File: src/rtl/seq_chunk_adder_pkg.sv
// Shared types and helpers for the chunk-serial adder/subtractor.
//   state_e      : controller states (idle, chunk loop, one-cycle result)
//   calc_nchunk  : number of chunks an operand is split into
//   chunk_fits   : elaboration-time legality check of the WIDTH/CHUNK pair
package seq_chunk_adder_pkg;

  typedef enum logic [1:0] {StIdle, StRun, StDone} state_e;

  function automatic int unsigned calc_nchunk(input int unsigned width,
                                              input int unsigned chunk);
    return width / chunk;
  endfunction

  function automatic bit chunk_fits(input int unsigned width, input int unsigned chunk);
    return (chunk != 0) && (chunk <= width) && ((width % chunk) == 0);
  endfunction

endpackage

File: src/rtl/seq_chunk_adder_if.sv
// Request/result bundle of seq_chunk_adder.
//   start, sub, a, b, cin : request side (driven by master)
//   busy, done, sum, cout, ovf : status/result side (driven by slave)
interface seq_chunk_adder_if #(
  parameter int unsigned WIDTH = 32
);
  logic             start;
  logic             sub;
  logic [WIDTH-1:0] a;
  logic [WIDTH-1:0] b;
  logic             cin;
  logic             busy;
  logic             done;
  logic [WIDTH-1:0] sum;
  logic             cout;
  logic             ovf;

  modport master (
    output start, sub, a, b, cin,
    input  busy, done, sum, cout, ovf
  );

  modport slave (
    input  start, sub, a, b, cin,
    output busy, done, sum, cout, ovf
  );
endinterface

File: src/rtl/seq_chunk_adder_chunk_adder.sv
// Combinational CHUNK-bit adder slice.
//   a_i, b_i : chunk operands        c_i     : carry in
//   s_o      : chunk sum             co_o    : carry out of the top bit
//   c_msb_o  : carry into the top bit (for signed overflow on the last chunk)
module chunk_adder #(
  parameter int unsigned CHUNK = 8
) (
  input  logic [CHUNK-1:0] a_i,
  input  logic [CHUNK-1:0] b_i,
  input  logic             c_i,
  output logic [CHUNK-1:0] s_o,
  output logic             co_o,
  output logic             c_msb_o
);

  logic [CHUNK:0] full;

  always_comb begin
    full    = {1'b0, a_i} + {1'b0, b_i} + {{CHUNK{1'b0}}, c_i};
    s_o     = full[CHUNK-1:0];
    co_o    = full[CHUNK];
    // Sum bit = a ^ b ^ carry_in, so the carry into the top bit falls out directly.
    c_msb_o = full[CHUNK-1] ^ a_i[CHUNK-1] ^ b_i[CHUNK-1];
  end

endmodule

File: src/rtl/seq_chunk_adder.sv
// Multi-cycle adder/subtractor: adds or subtracts WIDTH-bit operands CHUNK bits per
// cycle through a single reused chunk_adder, carrying between chunks in a register.
//   clk   : clock, rising edge
//   rst_n : asynchronous active-low reset
//   bus   : slave side of seq_chunk_adder_if (start/sub/a/b/cin in,
//           busy/done/sum/cout/ovf out)
module seq_chunk_adder
  import seq_chunk_adder_pkg::*;
#(
  parameter int unsigned WIDTH = 32,
  parameter int unsigned CHUNK = 8
) (
  input logic              clk,
  input logic              rst_n,
  seq_chunk_adder_if.slave bus
);

  localparam int unsigned NCHUNK = calc_nchunk(WIDTH, CHUNK);
  localparam int unsigned IdxW   = (NCHUNK > 1) ? $clog2(NCHUNK) : 1;

  if (!chunk_fits(WIDTH, CHUNK)) begin : g_param_check
    $error("seq_chunk_adder: WIDTH must be a non-zero multiple of CHUNK");
  end

  state_e           state_q, state_d;
  logic [WIDTH-1:0] a_q, a_d;
  logic [WIDTH-1:0] b_q, b_d;       // effective B (already inverted for subtract)
  logic             carry_q, carry_d;
  logic [IdxW-1:0]  idx_q, idx_d;
  logic [WIDTH-1:0] res_q, res_d;   // partial result, built chunk by chunk
  logic [WIDTH-1:0] sum_q, sum_d;
  logic             cout_q, cout_d;
  logic             ovf_q, ovf_d;

  logic [CHUNK-1:0] a_chunk, b_chunk, s_chunk;
  logic             co, c_msb, last;

  assign a_chunk = a_q[idx_q * CHUNK +: CHUNK];
  assign b_chunk = b_q[idx_q * CHUNK +: CHUNK];
  assign last    = (idx_q == IdxW'(NCHUNK - 1));

  chunk_adder #(
    .CHUNK (CHUNK)
  ) u_chunk_adder (
    .a_i     (a_chunk),
    .b_i     (b_chunk),
    .c_i     (carry_q),
    .s_o     (s_chunk),
    .co_o    (co),
    .c_msb_o (c_msb)
  );

  always_comb begin
    state_d = state_q;
    a_d     = a_q;
    b_d     = b_q;
    carry_d = carry_q;
    idx_d   = idx_q;
    res_d   = res_q;
    sum_d   = sum_q;
    cout_d  = cout_q;
    ovf_d   = ovf_q;

    unique case (state_q)
      StIdle, StDone: begin
        if (bus.start) begin
          a_d     = bus.a;
          b_d     = bus.sub ? ~bus.b : bus.b;
          carry_d = bus.sub ^ bus.cin;  // subtract: a + ~b + ~borrow_in
          idx_d   = '0;
          state_d = StRun;
        end else begin
          state_d = StIdle;
        end
      end
      StRun: begin
        res_d[idx_q * CHUNK +: CHUNK] = s_chunk;
        carry_d = co;
        idx_d   = idx_q + 1'b1;
        if (last) begin
          idx_d   = '0;
          sum_d   = res_d;
          cout_d  = co;
          ovf_d   = co ^ c_msb;
          state_d = StDone;
        end
      end
      default: state_d = StIdle;
    endcase
  end

  always_ff @(posedge clk or negedge rst_n) begin
    if (!rst_n) begin
      state_q <= StIdle;
      a_q     <= '0;
      b_q     <= '0;
      carry_q <= 1'b0;
      idx_q   <= '0;
      res_q   <= '0;
      sum_q   <= '0;
      cout_q  <= 1'b0;
      ovf_q   <= 1'b0;
    end else begin
      state_q <= state_d;
      a_q     <= a_d;
      b_q     <= b_d;
      carry_q <= carry_d;
      idx_q   <= idx_d;
      res_q   <= res_d;
      sum_q   <= sum_d;
      cout_q  <= cout_d;
      ovf_q   <= ovf_d;
    end
  end

  assign bus.busy = (state_q == StRun);
  assign bus.done = (state_q == StDone);
  assign bus.sum  = sum_q;
  assign bus.cout = cout_q;
  assign bus.ovf  = ovf_q;

endmodule
File: src/flat_wrapper.sv
// flat-port wrapper written by rule: the top's interface ports become plain ports
module seq_chunk_adder_flat import seq_chunk_adder_pkg::*;
#(
  parameter int unsigned WIDTH = 32,
  parameter int unsigned CHUNK = 8
)
  (clk, rst_n, bus_start, bus_sub, bus_a, bus_b, bus_cin, bus_busy, bus_done, bus_sum, bus_cout, bus_ovf);
  seq_chunk_adder_if #(.WIDTH(WIDTH)) bus_i ();
  input logic clk;
  input logic rst_n;
  input wire logic [$bits(bus_i.start)-1:0] bus_start;
  input wire logic [$bits(bus_i.sub)-1:0] bus_sub;
  input wire logic [$bits(bus_i.a)-1:0] bus_a;
  input wire logic [$bits(bus_i.b)-1:0] bus_b;
  input wire logic [$bits(bus_i.cin)-1:0] bus_cin;
  output wire logic [$bits(bus_i.busy)-1:0] bus_busy;
  output wire logic [$bits(bus_i.done)-1:0] bus_done;
  output wire logic [$bits(bus_i.sum)-1:0] bus_sum;
  output wire logic [$bits(bus_i.cout)-1:0] bus_cout;
  output wire logic [$bits(bus_i.ovf)-1:0] bus_ovf;
  assign bus_i.start = bus_start;
  assign bus_i.sub = bus_sub;
  assign bus_i.a = bus_a;
  assign bus_i.b = bus_b;
  assign bus_i.cin = bus_cin;
  assign bus_busy = bus_i.busy;
  assign bus_done = bus_i.done;
  assign bus_sum = bus_i.sum;
  assign bus_cout = bus_i.cout;
  assign bus_ovf = bus_i.ovf;
  seq_chunk_adder #(.WIDTH(WIDTH), .CHUNK(CHUNK)) u_core (.clk(clk), .rst_n(rst_n), .bus(bus_i));
endmodule
File: config.mk
export PLATFORM = asap7
export DESIGN_NAME = seq_chunk_adder_flat
export DESIGN_NICKNAME = d
export VERILOG_FILES = /design/src/rtl/seq_chunk_adder_pkg.sv /design/src/rtl/seq_chunk_adder_if.sv /design/src/rtl/seq_chunk_adder_chunk_adder.sv /design/src/rtl/seq_chunk_adder.sv /design/src/flat_wrapper.sv
export SDC_FILE = /design/constraint.sdc
export NUM_CORES = 1
export LEC_CHECK = 0
export ABC_AREA = 0
export BUFFER_PORTS_ARGS = -buffer_cell BUFx2_ASAP7_75t_R
export CAP_MARGIN = 40
export CORE_UTILIZATION = 63
export CORNER = WC
export DETAILED_ROUTE_END_ITERATION = 10
export PLACE_DENSITY = 0.87
export SLEW_MARGIN = 20
export SYNTH_ARGS = -nofsm -noshare
export SYNTH_HDL_FRONTEND = slang
export SYNTH_SLANG_ARGS = --single-unit
File: constraint.sdc
# times in ps, capacitances in fF
create_clock -name clk -period 1110 [get_ports clk]
set_clock_uncertainty 5 [all_clocks]
set_input_delay 222 -clock clk [delete_from_list [all_inputs] [get_ports clk]]
set_output_delay 222 -clock clk [all_outputs]
set_load 0.5 [all_outputs]
Yosys cells after proc, flatten, opt, wreduce, memory -nomap -nowiden
Index checks and enable logic that the tools add are counted.
{"block": "op_classes", "n_addsub": 4, "shift": 4, "reduce_logical": 6, "muxes": 10, "bitwise_logic": 5, "eq_ne": 5}
{"cell": "32-bit by 6-bit indexed part select with 8-bit output", "count": 2}
{"cell": "5-bit negator with 34-bit output", "count": 1}
{"cell": "8-bit by 34-bit variable shift with 32-bit output, first input constant", "count": 1}
{"cell": "8-bit by 34-bit indexed part select with 32-bit output", "count": 1}
{"cell": "32-bit bitwise mux", "count": 1}
{"cell": "32-bit 2-to-1 mux", "count": 1}
{"cell": "32-bit inverter", "count": 1}
{"cell": "8-bit by 8-bit adder with 9-bit output", "count": 1}
{"cell": "9-bit by 1-bit adder with 9-bit output", "count": 1}
{"cell": "2-bit one-hot mux with 2 select lines", "count": 2}
{"cell": "2-bit 2-to-1 mux", "count": 3}
{"cell": "2-bit AND reduction", "count": 3}
{"cell": "2-bit equality test, second input constant", "count": 2}
{"cell": "1-bit XOR", "count": 4}
{"cell": "2-bit by 1-bit adder with 2-bit output, second input constant", "count": 1}
{"cell": "2-bit by 1-bit equality test with 1-bit output, second input constant", "count": 1}
{"cell": "2-bit logical NOT", "count": 1}
{"cell": "1-bit 2-to-1 mux", "count": 2}
{"cell": "2-bit by 1-bit inequality test with 1-bit output, second input constant", "count": 1}
{"cell": "2-bit inequality test, second input constant", "count": 1}
{"cell": "1-bit one-hot mux with 2 select lines", "count": 1}
{"cell": "2-bit nonzero test", "count": 1}
{"cell": "2-bit OR reduction", "count": 1}
{"block": "totals", "elab_cells": 43, "regBits": 135, "input_bits": 69}

Depth between registers and ports, before layout
Gate-level depths: netlist of the first run.
{"block": "depth", "depth_word": 6, "mapped_depth": 16, "depth_no_buf": 12}

Hierarchy
Synthesis of the first run repeated with hierarchy kept, for this count alone.
{"block": "unflattened", "cells_unflattened": 701, "hier_area_um2": 101.958}
{"module": "seq_chunk_adder", "area_each_um2": 96.855, "seq_area_each_um2": 48.143, "instances": 1, "cells_each": 659}
{"module": "chunk_adder", "area_each_um2": 5.103, "seq_area_each_um2": 0.000, "instances": 1, "cells_each": 42}

Worst setup path after synthesis of the first run
No wires, ideal clock.
{"block": "synth_path", "kind": "reg-to-reg", "start": "register u_core.idx_q[0]", "end": "register u_core.res_q[6]", "t_arrival_ps": 663.7, "synth_period_minus_slack_ps": 706.8, "n_path_buf": 4, "required_ps": 1066.9, "setup_slack_ps": 403.2, "stages_incl_launch_ff": 17, "path_cell_list": "DFFASRHQNx1 BUFx6f BUFx12f BUFx3 BUFx2 NAND2x1 OA211x2 AO21x1 FAx1 INVx1 FAx1 INVx1 MAJx2 AO21x1 AO221x1 XOR2x2 AOI21x1"}
{"block": "synth_between", "elab_chain_cells": 5, "elab_cells_between_ends": 8}
{"item": "start, declared", "line": "seq_chunk_adder.sv:29", "rtl": "logic [IdxW-1:0] idx_q, idx_d;"}
{"item": "start signal, assigned", "line": "seq_chunk_adder.sv:108", "rtl": "idx_q <= idx_d;"}
{"item": "32-bit by 6-bit indexed part select with 8-bit output (on tied branches)", "line": "seq_chunk_adder.sv:38, seq_chunk_adder.sv:39"}
{"item": "8-bit by 8-bit adder with 9-bit output", "line": "seq_chunk_adder_chunk_adder.sv:19", "rtl": "full = {1'b0, a_i} + {1'b0, b_i} + {{CHUNK{1'b0}}, c_i};"}
{"item": "9-bit by 1-bit adder with 9-bit output", "line": "seq_chunk_adder_chunk_adder.sv:19"}
{"item": "8-bit by 34-bit indexed part select with 32-bit output", "line": "seq_chunk_adder.sv:77", "rtl": "res_d[idx_q * CHUNK +: CHUNK] = s_chunk;"}
{"item": "32-bit bitwise mux *", "line": "seq_chunk_adder.sv:77"}
{"item": "end signal, assigned", "line": "seq_chunk_adder.sv:109", "rtl": "res_q <= res_d;"}
{"item": "end, declared", "line": "seq_chunk_adder.sv:30", "rtl": "logic [WIDTH-1:0] res_q, res_d;"}
Mark *: on every way between the ends. The rest lies on a longest branch, timed or not.
A chain may end at the register's enable or synchronous reset.

Final worst setup path of the first run
{"block": "layout_path", "start": "register u_core.idx_q[1]", "end": "register u_core.res_q[6]"}
Same word-level chain as after synthesis.

==> flow_metrics.tcl, run 1 <==
set metrics [dict create \
    status "finished, final reports clean" \
    synth_seq_cells 127 \
    ys_types 34 \
    cts_buffers 17 \
    antenna_violating_nets_post_route 0 \
    drt_iter0_markers 225 \
    setup_viol_count_final 0 \
    nets 950 \
    die_x_um 14.62 \
    hp-class "flip-flop to flip-flop" \
    viasPerCell 6.638 \
    critical_path_class "flip-flop to flip-flop" \
    endpoint "u_core.res_q[6]" \
    rr_endpoint "u_core.res_q[6]" \
    routabilityCongestion 0.5789 \
    p_per_area_mw_per_mm2 6010 \
    period_needed_ps 830.2 \
    start_util 0.6422 \
    grt.overflow.total 0 \
    cts.repair.resized 0 \
    yosysSeqAreaShare 0.4797 \
    synthTopCellsByArea "DFFASRHQNx1 (48%), NAND2x1 (6.6%), AO21x1 (5.9%), OA21x2 (5.0%), NOR2x1 (5.0%)" \
    drc 0 \
    clkTransAtPathRegs_ps 21 \
    dpl.cell_count 950 \
    holdCritStartpoint "u_core.bus.sum[26]" \
    netlist_top_cells_count "DFFASRHQNx1 (127), NAND2x1 (76), AO21x1 (68)" \
    cp.buffers_inverters 4 \
    yosysMostFrequentCell "DFFASRHQNx1" \
    peakVddDrop_uv 2134 \
    cp_top_family "buffers and inverters" \
    antenna_cells 0 \
    core-area_um2 156.3 \
    synth_compound_area_frac 0.2001 \
    syn_area_per_cell_um2 0.1509 \
    htreeDepth 4 \
    cts_setup_buffers 0 \
    numClockSinks 127 \
    finalWirelength_um 1806 \
    area_delta_synth_final_pct 18.29 \
    rows 46 \
    dp_hpwl_um 1350 \
    crit_arrival_ps 909 \
    die-area_um2 213.8 \
    synth_top_cell_area_share 0.4797 \
    endpoint_kind "flip-flop" \
    first_pass_iters 6 \
    grt_max_degree 84 \
    synthSimpleGateAreaFrac 0.1661 \
    critPathLaunch "u_core.idx_q[1]" \
    cts_hold_buf 0 \
    regArea_um2 48.14 \
    reg2reg_setup_slack_ps 280 \
    ys.flop_type "DFFASRHQNx1" \
    slew_violations 0 \
    avgRoutedWirePerCell_um 1.837 \
    required_ps 1189 \
    clockRootBuffer "BUFx4" \
    rsz0062_at_grt "false" \
    cpMostUsedCell "INVx1" \
    start_kind "flip-flop" \
    crit_fanout 24 \
    io_buffer_count 104 \
    multi_input_area_um2 45.18 \
    synth_comb_area_leader "compound AO/OA/AOI/OAI gates" \
    synth_area_um2 100.4 \
    max_cap_violations 0 \
    cts_tree "done" \
    finalHoldViolCount 0 \
    finalCritPeriodShare 0.7479 \
    p_leak_nw 1064 \
    routed-via-count 6525 \
    yosys.area_share.adder 0.01322 \
    slowest_stage "INVx1" \
    clock_path_buffers 2 \
    grt_pass1_wl_um 2975 \
    post-route-cell-area_um2 118.7 \
    cp.depth 13 \
    clkLatencyLatePin_ps 123 \
    place_area_um2 112.8 \
    crit_chain "BUFx2 > INVx1 > OA211x2 > AO21x1 > FAx1 > INVx1 > FAx1 > INVx1 > MAJx2 > AO21x1 > AO221x1 > XOR2x2 > AOI21x1" \
    yosysTopAreaCell "DFFASRHQNx1" \
    relSlewSlack 0.2605 \
    yosysWarnings 1 \
    synth_xor_xnor_area_share 0.07090 \
    layoutNonFillerInstCount 983 \
    design_power_total_uw 713.5 \
    nFillCells 730 \
    r2r_start "u_core.idx_q[1]" \
    die_height_um 14.62 \
    ios 105 \
    r2r_cells 13 \
    cpPeakStageDelay_ps 122 \
    setup_tns_ps 0 \
    drive_gt1_frac 0.3490 \
    async_reset_ff_frac 1.000 \
    worst_pin_slew_ps 236.7 \
    fin_hold_ws_ps 81.27 \
    grt_usage 0.1081 \
    fmax_ghz 1.205 \
    first_global_vias 6272 \
    synthCells 665 \
]
==> area by class of cell <==
cell class | instances | area share
inverter | 67 | 0.02506
sequential | 127 | 0.4056
clock buffer | 25 | 0.03943
tap | 92 | 0.02260
timing repair buffer | 114 | 0.07541
clock inverter | 6 | 0.004544
multi-input combinational | 425 | 0.3806
tie | 127 | 0.04679
==> flip-flops by register name, indices dropped and copies added, names as in the netlist <==
register         count
u_core.bus.ovf       1
u_core.state_q       2
u_core.res_q        24
u_core.a_q          32
u_core.carry_q       1
u_core.idx_q         2
u_core.bus.cout      1
u_core.bus.sum      32
u_core.b_q          32
==> cell families (layout without fill, tap and decap cells) <==
| kind of cell | after synthesis | in the layout |
|---|---|---|
| AND/OR/NAND/NOR | 188 | 188 |
| AO/OA/AOI/OAI | 184 | 184 |
| flip-flops | 127 | 127 |
| buffers and inverters | 112 | 212 |
| XOR/XNOR | 44 | 44 |
| adder cells (fa/ha/maj) | 9 | 9 |
| other | 1 | 127 |
==> layout by cell type (no fill, tap or decap), types with 20 or more instances in the layout <==
cell type	count
OA21x2	49
INVx1	66
AO21x1	68
AND2x2	24
DFFASRHQNx1	127
NAND2x1	76
AOI21x1	20
XOR2x2	21
OA211x2	23
BUFx2	108
TIEHIx1	127
NOR2x1	57
BUFx10	20
==> per-stage QoR <==
stage / utilization / worst slack, ps
2_1_floorplan: - / 403.2
3_3_place_gp: 0.7222 / 321.3
3_5_place_dp: 0.7222 / 292.0
4_1_cts: 0.7556 / 288.9
5_1_grt: 0.7597 / 255.5
6_report: 0.7597 / 279.8
==> worst min path at each step <==
| stage | to | slack [ps] | cells after the start |
|---|---|---|---|
| finish | u_core.bus.sum[26] | 81 | 1 |
| detailed placement | u_core.bus.sum[29] | 82 | 1 |
| floorplan | u_core.bus.sum[28] | 76 | 1 |
| global placement | u_core.bus.sum[26] | 79 | 1 |
| global route | u_core.bus.sum[26] | 84 | 1 |
| CTS | u_core.bus.sum[29] | 82 | 1 |
==> power breakdown <==
| part | switching (mW) | internal, mW | total (mW) |
|---|---|---|---|
| clock | 0.0416 | 0.0696 | 0.111 |
| sequential | 0.0326 | 0.188 | 0.221 |
| combinational | 0.195 | 0.186 | 0.381 |
| total | 0.269 | 0.443 | 0.714 |
==> layer usage <==
metal	wire [µm]	track usage	vias up
M6	0	0	0
M3	965	0.2318	474
M2	586	0.2294	3547
M7	0	0	-
M4	188	0.03331	61
M1	-	-	2443
M5	66	0.03375	0
Power figures use the tool's default switching activity.
==> inputs of run 2 (changes only) <==
--- a/config.mk
+++ b/config.mk
@@ -5,13 +5,13 @@
 export SDC_FILE = /design/constraint.sdc
 export NUM_CORES = 1
 export LEC_CHECK = 0
-export ABC_AREA = 0
+export ABC_AREA = 1
 export BUFFER_PORTS_ARGS = -buffer_cell BUFx2_ASAP7_75t_R
 export CAP_MARGIN = 40
-export CORE_UTILIZATION = 63
+export CORE_UTILIZATION = 59
 export CORNER = WC
 export DETAILED_ROUTE_END_ITERATION = 10
-export PLACE_DENSITY = 0.87
+export PLACE_DENSITY = 0.82
 export SLEW_MARGIN = 20
 export SYNTH_ARGS = -nofsm -noshare
 export SYNTH_HDL_FRONTEND = slang
==> constraint.sdc (replaced) <==
# times in ps, capacitances in fF
create_clock -name clk -period 770 [get_ports clk]
set_clock_uncertainty 5 [all_clocks]
set_input_delay 154 -clock clk [delete_from_list [all_inputs] [get_ports clk]]
set_output_delay 154 -clock clk [all_outputs]
set_load 0.5 [all_outputs]
==> flow_metrics.tcl, run 2 <==
set metrics [dict create \
    first_pass_iters 4 \
    io_buffer_count 104 \
    viasPerCell 6.485 \
    grt.overflow.total 0 \
    grt_max_degree 80 \
    async_reset_ff_frac 1.000 \
    rows 49 \
    routabilityCongestion 0.5627 \
    yosysTopAreaCell "DFFASRHQNx1" \
    synth_seq_cells 127 \
    clockRootBuffer "BUFx4" \
    cpPeakStageDelay_ps 131 \
    required_ps 854 \
    finalCritPeriodShare 0.9593 \
    worst_pin_slew_ps 242.0 \
    setup_tns_ps 0 \
    synthTopCellsByArea "DFFASRHQNx1 (45%), NOR2x1 (12%), AO21x1 (8.7%), XOR2x2 (6.0%), AOI21x1 (5.6%)" \
    drt_iter0_markers 201 \
    cp_top_family "buffers and inverters" \
    start_util 0.6049 \
    slew_violations 0 \
    p_leak_nw 1128 \
    area_delta_synth_final_pct 17.14 \
    dp_hpwl_um 1400 \
    hp-class "primary input to flip-flop" \
    start_kind "flip-flop" \
    antenna_cells 0 \
    status "finished, final reports clean" \
    drive_gt1_frac 0.2410 \
    grt_use_m3 0.1895 \
    setup_viol_count_final 0 \
    antenna_violating_nets_post_route 0 \
    peakVddDrop_uv 3394 \
    clkLatencyLatePin_ps 123 \
    nets 1055 \
    routed-via-count 7095 \
    ys_types 34 \
    cts_hold_buf 0 \
    synth_top_cell_area_share 0.4474 \
    synthCells 764 \
    dpl.cell_count 1061 \
    core-area_um2 177.9 \
    relSlewSlack 0.2438 \
    syn_area_per_cell_um2 0.1409 \
    critical_path_class "flip-flop to flip-flop" \
    yosysSeqAreaShare 0.4474 \
    slowest_stage "FAx1" \
    ys.flop_type "DFFASRHQNx1" \
    grt_pass1_wl_um 3152 \
    cts.repair.resized 0 \
    netlist_top_cells_count "NOR2x1 (152), DFFASRHQNx1 (127), AO21x1 (107)" \
    avgRoutedWirePerCell_um 1.736 \
    cts_buffers 17 \
    die_height_um 15.51 \
    p_per_area_mw_per_mm2 8795 \
    fmax_ghz 1.354 \
    reg2reg_setup_slack_ps 31 \
    m2_usage 0.2388 \
    grt_busiest_layer "M2" \
    cts_setup_buffers 0 \
    max_cap_violations 0 \
    numClockSinks 127 \
    die-area_um2 240.4 \
    final_common_cell "NOR2x1" \
    endpoint_kind "flip-flop" \
    crit_arrival_ps 822 \
    period_needed_ps 738.6 \
    ios 105 \
    grt_usage 0.09992 \
    clkTransAtPathRegs_ps 21 \
    drc 0 \
    crit_chain "BUFx3 > BUFx2 > OR2x2 > AOI21x1 > AOI21x1 > INVx1 > FAx1 > AND3x1 > AO21x1 > NOR2x1 > AO21x1" \
    finalWirelength_um 1899 \
    m4_usage 0.02760 \
    crit_fanout 24 \
    finalHoldViolCount 0 \
    htreeDepth 4 \
    yosysMostFrequentCell "NOR2x1" \
    clock_path_buffers 2 \
    synth_area_um2 107.6 \
    layoutNonFillerInstCount 1094 \
    cp.buffers_inverters 3 \
    final_cell_mix "NOR2x1 (152), DFFASRHQNx1 (127), TIEHIx1 (127), BUFx2 (118), AO21x1 (107)" \
    first_global_vias 6543 \
    die_x_um 15.51 \
    cts_tree "done" \
    yosysWarnings 1 \
    rsz0062_at_grt "false" \
]
[run 2: changes by cell type in the layout (fill, tap and decap cells not counted), sizes merged, moves of 7 or more]
cell,change
OA21,-42
BUF,+10
AO21,+38
NAND2,-32
MAJ,-7
XOR2,+20
XNOR2,-19
AOI21,+32
NOR2,+97
OA211,-23
INV,+17
OAI21,+27
AND3,+10
[run 2: cell type report]
cell class,instances,area [µm²]
clock buffers,28,4.841
clock inverters,3,0.2479
fillers,928,51.83
inverters,87,3.922
multi-input cells,503,51.21
flip-flops and latches,127,48.14
well taps,98,2.858
tie cells,127,5.555
repair buffers,121,9.287
[run 2: power breakdown]
group | switching (mW) | internal [mW]
combinational | 0.365 | 0.271
clock | 0.0579 | 0.0998
sequential | 0.0495 | 0.265
total | 0.472 | 0.635
[run 2: final timing paths]
check / start / end / cells past startpoint
worst max-delay path: u_core.idx_q[0] / u_core.bus.sum[1] / 11
worst min-delay path: bus_a[3] / u_core.a_q[3] / 2
worst max register to register: u_core.idx_q[0] / u_core.bus.sum[1] / 11
worst min register to register: u_core.bus.sum[31] / u_core.bus.sum[31] / 1
max in group asynchronous: rst_n / u_core.bus.sum[29] / 2
min in group asynchronous: rst_n / u_core.b_q[1] / 1
[run 2: cells by family (layout without fill, tap and decap cells)]
family                     after synthesis  count (layout)  synth area share
DFF                                    127             127            0.4474
buffers and inverters                  133             239           0.07641
other                                    1             127         0.0004064
AOI/OAI and AO/OA                      206             206            0.1954
and+or+nand+nor                        250             250            0.2093
xor gates and xnor gates                45              45           0.06734
adders and majority gates                2               2          0.003794
[run 2: through the flow]
step / hold slack (ps) / instance area, µm² / utilization / total power [mW] / setup slack (ps)
final: 56.00 / 126.1 / 0.7086 / 1.109 / 31.36
after global routing: 48.01 / 126.1 / 0.7086 / 1.156 / 6.313
after CTS: 50.49 / 125.7 / 0.7067 / 1.111 / 36.52
after detailed placement: 81.00 / 120.6 / 0.6781 / 0.9535 / 40.80
after global placement: 79.25 / 120.6 / 0.6781 / 0.9453 / 45.83
after floorplan: 75.62 / 113.1 / - / 0.8768 / 12.37
[run 2: per-layer routing]
metal | part of all wire | wire length, µm | vias up
M1 | - | - | 2720
M5 | 0.040 | 76 | 0
M2 | 0.37 | 708 | 3885
M3 | 0.49 | 923 | 413
M7 | 0 | 0 | -
M6 | 0 | 0 | 0
M4 | 0.10 | 190 | 77
==> inputs of run 3 (changes only) <==
--- a/config.mk
+++ b/config.mk
@@ -8,10 +8,10 @@
 export ABC_AREA = 1
 export BUFFER_PORTS_ARGS = -buffer_cell BUFx2_ASAP7_75t_R
 export CAP_MARGIN = 40
-export CORE_UTILIZATION = 59
+export CORE_UTILIZATION = 55
 export CORNER = WC
 export DETAILED_ROUTE_END_ITERATION = 10
-export PLACE_DENSITY = 0.82
+export PLACE_DENSITY = 0.78
 export SLEW_MARGIN = 20
 export SYNTH_ARGS = -nofsm -noshare
 export SYNTH_HDL_FRONTEND = slang
==> flow_metrics.tcl, run 3 (synthesized netlist as in run 2, its figures left out) <==
set metrics [dict create \
    status "finished, final reports clean" \
    max_cap_violations 0 \
    finalWirelength_um 1931 \
    first_pass_iters 4 \
    multi_input_area_um2 51.21 \
    start_util 0.5610 \
    routed-via-count 7023 \
    drive_gt1_frac 0.2455 \
    cts_buffers 17 \
    cts.repair.resized 0 \
    avgRoutedWirePerCell_um 1.749 \
    clkLatencyLatePin_ps 128 \
    r2r_start "u_core.idx_q[1]" \
    setup_viol_count_final 0 \
    reg2reg_setup_slack_ps 42 \
    grt_pass1_wl_um 3214 \
    required_ps 855 \
    die_height_um 15.99 \
    clock_path_buffers 2 \
    crit_fanout 6 \
    die_x_um 15.99 \
    drt_iter0_markers 206 \
    rr_endpoint "u_core.bus.sum[17]" \
    htreeDepth 4 \
    rsz0062_at_grt "false" \
    finalCritPeriodShare 0.9450 \
    finalHoldViolCount 0 \
    nFillCells 1012 \
    cts_tree "done" \
    endpoint_kind "flip-flop" \
    ios 105 \
    p_leak_nw 1151 \
    slew_violations 0 \
    grt_max_degree 78 \
    final_common_cell "NOR2x1" \
    final_cell_mix "NOR2x1 (152), DFFASRHQNx1 (127), TIEHIx1 (127), BUFx2 (118), AO21x1 (107)" \
    core-area_um2 191.8 \
    cts_setup_buffers 0 \
    first_global_vias 6691 \
    io_buffer_count 104 \
    r2r_cells 11 \
    design_power_total_mw 1.119 \
    period_needed_ps 727.7 \
    grt_usage 0.09579 \
    fmax_ghz 1.374 \
    p_per_area_mw_per_mm2 8802 \
    critical_path_class "flip-flop to flip-flop" \
    nets 1060 \
    worst_pin_slew_ps 231.0 \
    rows 51 \
    clkPwrFrac 0.145 \
    relSlewSlack 0.2782 \
    clockRootBuffer "BUFx4" \
    grt.overflow.total 0 \
    crit_arrival_ps 813 \
    hp-class "primary input to async pin" \
    routabilityCongestion 0.5469 \
    p_seq_frac 0.282 \
    dpl.cell_count 1068 \
    layoutNonFillerInstCount 1104 \
    die-area_um2 255.6 \
    regArea_um2 48.14 \
    area_delta_synth_final_pct 18.17 \
    dp_hpwl_um 1441 \
    peakVddDrop_uv 3200 \
    cts_hold_buf 0 \
    antenna_violating_nets_post_route 0 \
    setup_tns_ps 0 \
    p_int_uw 635.4 \
    viasPerCell 6.361 \
    drc 0 \
    clkTransAtPathRegs_ps 22 \
    switchingPower_uw 482.8 \
    pwr-share-comb 0.573 \
    numClockSinks 127 \
    start_kind "flip-flop" \
    switching_share 0.4313 \
    antenna_cells 0 \
]
[run 3: changes by cell type in the layout (fill, tap and decap cells not counted)]
| cell | change |
|---|---|
| BUFx3 | -2 |
| INVx4 | +3 |
| INVx5 | +3 |
| INVx3 | +1 |
| BUFx8 | -3 |
| BUFx16f | +2 |
| BUFx10 | +2 |
[run 3: cell type report]
cell class,count,area share
multi-input combinational,503,0.4027
sequential,127,0.3786
timing repair buffer,126,0.07957
tie,127,0.04368
clock buffer,22,0.03428
inverter,87,0.03084
tap,102,0.02339
clock inverter,10,0.006994
[run 3: through the flow]
stage | area, µm² | utilization | worst slack, ps | hold WS (ps)
after floorplan | 113.1 | - | 12.37 | 75.62
after global placement | 120.9 | 0.6303 | 66.82 | 79.26
after detailed placement | 120.9 | 0.6303 | 51.84 | 81.24
after CTS | 126.2 | 0.6577 | 48.34 | 51.04
after global routing | 127.2 | 0.6629 | 13.02 | 9.068
final | 127.2 | 0.6629 | 42.34 | 17.61
[run 3: power groups by stage]
| stage | registers [mW] | clock network (mW) | logic, mW |
|---|---|---|---|
| 4_1_cts | 0.316 | 0.164 | 0.643 |
| 2_1_floorplan | 0.309 | 0 | 0.568 |
| 5_1_grt | 0.320 | 0.170 | 0.677 |
| 3_5_place_dp | 0.318 | 0 | 0.642 |
| 6_report | 0.315 | 0.163 | 0.641 |
| 3_3_place_gp | 0.317 | 0 | 0.633 |
[run 3: how the worst max path moves through the flow]
stage | start | to | slack (ps) | cells after the start
6_report | u_core.idx_q[1] | u_core.bus.sum[17] | 42 | 11
3_5_place_dp | u_core.idx_q[0] | u_core.res_q[22] | 52 | 12
2_1_floorplan | u_core.idx_q[0] | u_core.res_q[14] | 12 | 14
5_1_grt | u_core.idx_q[0] | u_core.bus.sum[17] | 13 | 10
4_1_cts | u_core.idx_q[0] | u_core.bus.sum[17] | 48 | 10
3_3_place_gp | u_core.idx_q[0] | u_core.bus.sum[1] | 67 | 10
[run 3: worst max-delay path, stage by stage (launching register included)]
cell	delay, ps
DFFASRHQNx1	132
NOR2x1	59
INVx1	40
OAI22x1	23
AO221x1	59
FAx1	54
INVx1	43
FAx1	136
AND3x1	52
AO21x1	42
NOR2x1	17
AO21x1	30
[run 3: layer usage]
metal,track usage,wire (µm),part of all wire,vias to the layer above
M2,0.2285,723,0.37,3823
M5,0.02857,61,0.032,0
M6,0,0,0,0
M4,0.03085,183,0.095,67
M1,-,-,-,2730
M7,0,0,0,-
M3,0.1844,962,0.50,403
